**src/rtl/watermark_embedder_core.sv**
```systemverilog
// watermark_embedder_core
//   Streaming bit-plane watermark embedder. Each host pixel accepted on s_*
//   leaves on m_* one cycle later with bit BIT_POS replaced by
//   wm[cnt mod WM_BITS], so the stored watermark tiles the image in raster order.
//
// Ports
//   clk, rst             clock, synchronous active-high reset
//   start / done / busy  job control (start pulse, one-cycle done, busy != IDLE)
//   wm_wr_*              watermark bit write port (honoured in IDLE only)
//   s_valid/s_ready/s_pixel          host pixel input stream
//   m_valid/m_ready/m_pixel/m_last   watermarked pixel output stream
module watermark_embedder_core #(
  parameter int PIX_W      = 8,
  parameter int IMG_PIXELS = 65536,
  parameter int WM_BITS    = 1024,
  parameter int BIT_POS    = 0
) (
  input  logic                       clk,
  input  logic                       rst,
  input  logic                       start,
  output logic                       done,
  output logic                       busy,
  input  logic                       wm_wr_en,
  input  logic [$clog2(WM_BITS)-1:0] wm_wr_addr,
  input  logic                       wm_wr_data,
  input  logic                       s_valid,
  output logic                       s_ready,
  input  logic [PIX_W-1:0]           s_pixel,
  output logic                       m_valid,
  input  logic                       m_ready,
  output logic [PIX_W-1:0]           m_pixel,
  output logic                       m_last
);

  localparam int IW = $clog2(WM_BITS);
  localparam int CW = $clog2(IMG_PIXELS + 1);

  typedef enum logic [1:0] {IDLE, RUN, FLUSH, DONE} state_t;

  state_t            state, state_nxt;
  logic [CW-1:0]     cnt;
  logic [WM_BITS-1:0] wm;
  logic [IW-1:0]     wm_idx;
  logic              accept;
  logic              last_pix;
  logic [PIX_W-1:0]  pix_emb;

  // WM_BITS is a power of two, so cnt mod WM_BITS is just the low bits of cnt.
  // A small image with a large watermark can leave cnt narrower than the index.
  generate
    if (CW >= IW) begin : g_idx_slice
      assign wm_idx = cnt[IW-1:0];
    end else begin : g_idx_ext
      assign wm_idx = {{(IW-CW){1'b0}}, cnt};
    end
  endgenerate

  assign last_pix = (cnt == CW'(IMG_PIXELS - 1));
  assign accept   = s_valid && s_ready;

  always_comb begin
    pix_emb          = s_pixel;
    pix_emb[BIT_POS] = wm[wm_idx];
  end

  // Watermark storage: not reset, frozen while a job is in progress.
  always_ff @(posedge clk) begin
    if (state == IDLE && wm_wr_en)
      wm[wm_wr_addr] <= wm_wr_data;
  end

  always_ff @(posedge clk) begin
    if (rst) state <= IDLE;
    else     state <= state_nxt;
  end

  always_comb begin
    state_nxt = state;
    s_ready   = 1'b0;
    busy      = 1'b1;
    done      = 1'b0;
    case (state)
      IDLE: begin
        busy = 1'b0;
        if (start) state_nxt = RUN;
      end
      RUN: begin
        // Single output register: refill in the same cycle it drains.
        s_ready = !m_valid || m_ready;
        if (s_valid && (!m_valid || m_ready) && last_pix) state_nxt = FLUSH;
      end
      FLUSH: begin
        if (m_valid && m_ready && m_last) state_nxt = DONE;
      end
      DONE: begin
        done      = 1'b1;
        state_nxt = IDLE;
      end
      default: state_nxt = IDLE;
    endcase
  end

  always_ff @(posedge clk) begin
    if (rst) begin
      cnt     <= '0;
      m_valid <= 1'b0;
      m_pixel <= '0;
      m_last  <= 1'b0;
    end else begin
      if (state == IDLE && start) cnt <= '0;
      if (accept) begin
        m_pixel <= pix_emb;
        m_valid <= 1'b1;
        m_last  <= last_pix;
        cnt     <= cnt + CW'(1);
      end else if (m_valid && m_ready) begin
        m_valid <= 1'b0;
        m_last  <= 1'b0;
      end
    end
  end

endmodule

```
**config.mk**
```make
export PLATFORM = ihp-sg13g2
export DESIGN_NAME = watermark_embedder_core
export DESIGN_NICKNAME = d
export VERILOG_FILES = /design/src/rtl/watermark_embedder_core.sv
export SDC_FILE = /design/constraint.sdc
export NUM_CORES = 2
export LEC_CHECK = 0
export BUFFER_PORTS_ARGS = -buffer_cell sg13g2_buf_2
export CAP_MARGIN = 5
export CORE_MARGIN = 17
export CORE_UTILIZATION = 37
export CTS_CLUSTER_DIAMETER = 30
export DETAILED_ROUTE_END_ITERATION = 16
export GPL_TIMING_DRIVEN = 0
export RECOVER_POWER = 25
export SETUP_SLACK_MARGIN = 0.02
export SYNTH_ARGS = -nofsm -noshare
export SYNTH_HDL_FRONTEND = slang
export SYNTH_SLANG_ARGS = --single-unit
```
**constraint.sdc**
```tcl
create_clock -name clk -period 3 [get_ports clk]
set_input_delay 0.15 -clock clk [delete_from_list [all_inputs] [get_ports clk]]
set_output_delay 0.15 -clock clk [all_outputs]
set_load 0.02 [all_outputs]
```
# Word level (Yosys, flattened, before mapping)
# Index checks and enable logic that the tools add are counted.
# W data, S select, Z words.
# classes
addsub	1
order_cmp	3
eq_ne	7
n_mux	17
reduce_logical	14
# op_table
cell	n
$bwmux W1024	1
$mux W17	2
$lt A10 B11 Y1 const B	2
$add A17 B1 Y17 const B	1
$eq A17 B16 Y1 const B	1
$bmux W1 S10	1
$demux W1 S10	1
$ge A10 B1 Y1 const B	1
$logic_and A1 B1 Y1	8
$mux W1	8
$pmux W2 S4	1
$mux W2	3
$ne A2 B2 Y1 const B	3
$eq A2 B2 Y1 const B	2
$reduce_bool A2 Y1	2
$reduce_and A3 Y1	1
$eq A2 B1 Y1 const B	1
$logic_not A2 Y1	1
$logic_not A1 Y1	1
$logic_or A1 B1 Y1	1
# totals
register_bits	1053
inputBits	25

# Logic depth before layout (Yosys ltp)
# logic_depth
depth_word	6
depth_mapped	13
depth_no_buf	8

# Worst setup path before layout
# No wires, ideal clock.
# synth_path
path_kind	flip-flop to flip-flop
from	register cnt[2]
to	register state[1]
arrival_ns	1.478
t_required_ns	2.875
setup_slack_ns	1.397
path_stages_with_launch	13
path_buffers	5
period_less_slack_ns	1.603
path_cell_list	dfrbpq_1 > buf_16 > and3_2 > buf_8 > and3_2 > buf_8 > and4_1 > buf_8 > and2_2 > buf_8 > nand4_1 > nand2b_2 > a21oi_2
# synth_between
elab_chain_len	4
# synth_rtl
element	line_no	text
from (decl)	41	logic [CW-1:0] cnt;
from (signal assigned)	115	cnt <= cnt + CW'(1);
$eq A17 B16 Y1	58	assign last_pix = (cnt == CW'(IMG_PIXELS - 1));
$logic_and A1 B1 Y1	90	if (s_valid && (!m_valid || m_ready) && last_pix) state_nxt = FLUSH;
$ne A2 B2 Y1 (no line)	-	
$reduce_and A3 Y1 (no line)	-	
to (signal assigned)	74	else state <= state_nxt;
to (decl)	40	state_t state, state_nxt;
# Every way passes these cells.
# A chain may end at the register's enable or synchronous reset.

# Final worst setup path
# layout_path
from	register cnt[2]
to	register m_pixel[0]
# layout_between
elab_chain_len	2
# layout_rtl
element	line_no	text
$bmux W1 S10	63	pix_emb[BIT_POS] = wm[wm_idx];
$mux W1 (not written as such)	63	
to (signal assigned)	112	m_pixel <= pix_emb;
to (decl)	31	output logic [PIX_W-1:0] m_pixel,
# Every way passes these cells. The select of a mux whose other input is x is not followed.

==> results.tsv <==
stage	metric	value	unit
power_and_ir_drop	power.internal	40.32	mW
timing	drv_fanout	1	
timing	maxSlewHeadroom	71.44	%
floorplan	dieArea	311100	um^2
clock_network	cts_root_buffer	buf_16	
floorplan	placeableCoreArea	272900	um^2
clock_network	clk_pin_slew	0.02	ns
run_status	failed_checks	max-fanout violations, negative setup slack	
timing	period_share	100.0	%
floorplan	start_util	37.19	%
final_layout	fin_util	48.92	%
logic_synthesis	yosys_warnings	1	
grt	grt_pass1_wl	468.9	mm
final_layout	diodes	0	
routing	ant_nets	0	
logic_synthesis	ys_ff_latch	1053	
grt	antenna_found_initial	7	
run	cap_violations	0	
timing	hold_viol_final	0	
critical_path	path_class	reg -> reg	
power_and_ir_drop	clkPwrFrac	57.5	%
timing	fin_crit	3.000	ns
timing	setup_viol	1	
place	routabilityCongestion	0.5503	
final_layout	layout_common_cells	1129 x mux2_1, 1053 x dfrbpq_1, 1053 x tiehi	
final_layout	syn_to_final_growth	31.54	%
grt	grt_use_total	14.49	%
logic_synthesis	ys_types	39	
routing	drt_iter0_markers	5181	
routing	wl_per_cell	51.66	um
clock_network	cts_max_level	6	
final_layout	final_common_cell	mux2_1	
floorplan	ios	38	
place	hpwl	276.0	mm
place	pre_cts_ws	-2.388	ns
power_and_ir_drop	ir_drop	0.01555	V
critical_path	critPathArrivalTime	3.30	ns
clock_network	clk_path_buf_depth	4	
run_status	outcome	finished with violations	
logic_synthesis	yosysSeqAreaShare	50.83	%
critical_path	required	3.30	ns
grt	grt_pass1_vias	44190	
timing	worst_pin_slew	0.7160	ns
final_layout	drive_gt1_share	13.95	%
floorplan	fp.dieW	557.7	um
grt	globalRouteOverflowTotal	0	
timing	rsz0062_at_grt	true	
logic_synthesis	syn_inst	4829	
grt	grt_start_max_net_pins	17	
routing	routed_wl	359.3	mm
power_and_ir_drop	swShare	16.96	%
logic_synthesis	postSynthAreaPerCell	21.02	um^2
routing	vias	46390	
power_and_ir_drop	power_density	363.8	nW/um^2
critical_path	end_kind	register	
power_and_ir_drop	leakage	9816	nW
clock_network	clkLatencyLatePin	0.45	ns
routing	drc	0	
floorplan	nWellTaps	0	
routing	dr.pass1.iters	5	
power_and_ir_drop	p_comb_share	2.7	%
timing	slew_viol_final	0	
worst_hold_path	hold_path.class	in -> reg	
timing	fin_tns_setup	-0.0003160	ns
clock_network	numCtsBuffers	401	
timing	fin_ws	-0.0003160	ns
final_layout	fin_nets	6754	
timing	max_freq	333.3	MHz
routing	viasPerCell	6.670	
clock_network	cts_tree	done	
floorplan	die_h	557.7	um
critical_path	start_kind	register	
critical_path	worst-path-max-fanout	8	
timing	holdWs	0.1404	ns
clock_network	clock-sinks	1053	
logic_synthesis	syn_area	101500	um^2
power_and_ir_drop	switching_power	8.235	mW
place	numPortBuffers	25	
timing	finClkSkew	0.02695	ns
floorplan	rows	138	
power_and_ir_drop	seqPwrFrac	39.8	%
logic_synthesis	synth_ff_type	dfrbpq_1	
[registers in the layout, indices dropped and copies added, names as in the netlist]
signal / count
cnt: 17
m_last: 1
m_pixel: 8
m_valid: 1
state: 2
wm: 1024
[power groups by stage]
| stage | clock network (mW) | registers [mW] | logic (mW) |
|---|---|---|---|
| CTS | 27.7 | 19.3 | 1.26 |
| finish | 27.9 | 19.3 | 1.33 |
| floorplan | 0 | 19.4 | 0.701 |
| global route | 28.5 | 19.3 | 1.39 |
| global placement | 0 | 19.4 | 1.11 |
| detailed placement | 0 | 19.4 | 1.24 |
[Yosys cell counts (5+ instances only)]
cell,instances,area [um^2]
nand3b_1,7,88.91
and2_1,37,335.7
nand3_1,57,517.1
nor2b_1,29,263.1
nor4_1,11,119.8
a21o_1,32,406.4
mux4_1,202,7697
nor2_2,9,97.98
nor3_1,55,499.0
buf_1,210,1524
a22oi_1,42,455.6
dfrbpq_1,1053,51590
buf_2,202,1833
buf_8,69,1628
nand2b_1,76,689.5
or2_1,11,99.79
buf_16,7,317.5
mux2_1,1129,20480
nand4_1,13,141.5
and3_1,9,114.3
nor2_1,484,3513
o21ai_1,92,834.6
inv_2,5,36.29
inv_1,20,108.9
a221oi_1,45,653.2
nand2_1,766,5559
a21oi_1,67,607.8
buf_4,63,914.5
and4_1,5,72.58
[worst paths after layout]
path              start          to  slack (ns)  cells after the start
min reg2reg  m_pixel[1]  m_pixel[1]        0.30                      2
max              cnt[2]  m_pixel[0]     -0.0003                     14
max reg2reg      cnt[2]  m_pixel[0]     -0.0003                     14
min             s_valid     cnt[16]        0.14                      6
[cells by family after synthesis]
logic type	Yosys count	synth area share, %
AO/OA/AOI/OAI	281	2.957
buffers and inverters	576	6.268
flip-flops	1053	50.83
multiplexers	1331	27.77
other	1	0.007151
AND/OR/NAND/NOR	1587	12.17
[what timing repair did]
action	4_1_cts	5_1_grt
pin swaps	4	6
resized for setup	161	23
hold buffers	11	0
endpoints found under the hold margin	11	0
setup buffers	1	0
endpoints found under the setup margin	6	10
gates cloned	0	0
[critical path: stages (launching register included)]
cell and delay [ns]:
dfrbpq_1 0.21, buf_16 0.10, buf_8 0.08, buf_2 0.22, buf_8 0.16, buf_2 0.32, buf_4 0.25, buf_2 0.31
nand2b_1 0.12, o21ai_1 0.09, a221oi_1 0.13, a221oi_1 0.30, a221oi_1 0.19, nor4_2 0.25, o21ai_1 0.11
[per-stage QoR]
stage	instance area (um^2)	instances	power (mW)
3_3_place_gp	109400	5906	20.54
6_report	133500	6955	48.56
3_5_place_dp	112300	6314	20.67
2_1_floorplan	109100	5881	20.12
4_1_cts	133500	6955	48.31
5_1_grt	133500	6955	49.18
[area by class of cell]
class | instances | area, um^2
buffer | 551 | 6173
clock buffer | 444 | 19200
clock inverter | 185 | 1167
fill | 14700 | 139400
inverter | 25 | 150.6
multi-input combinational | 3199 | 43550
sequential | 1053 | 51590
tie | 1053 | 7642
timing repair buffer | 445 | 4026
[layer usage]
layer   global-route usage [%]  routed length, um  up-vias
Metal5                  0.6744               7017        -
Metal4                   3.207              41340      276
Metal1                       -                  -    20800
Metal3                   23.84             160600     2966
Metal2                   31.08             150300    22350
Power figures use the tool's default switching activity.
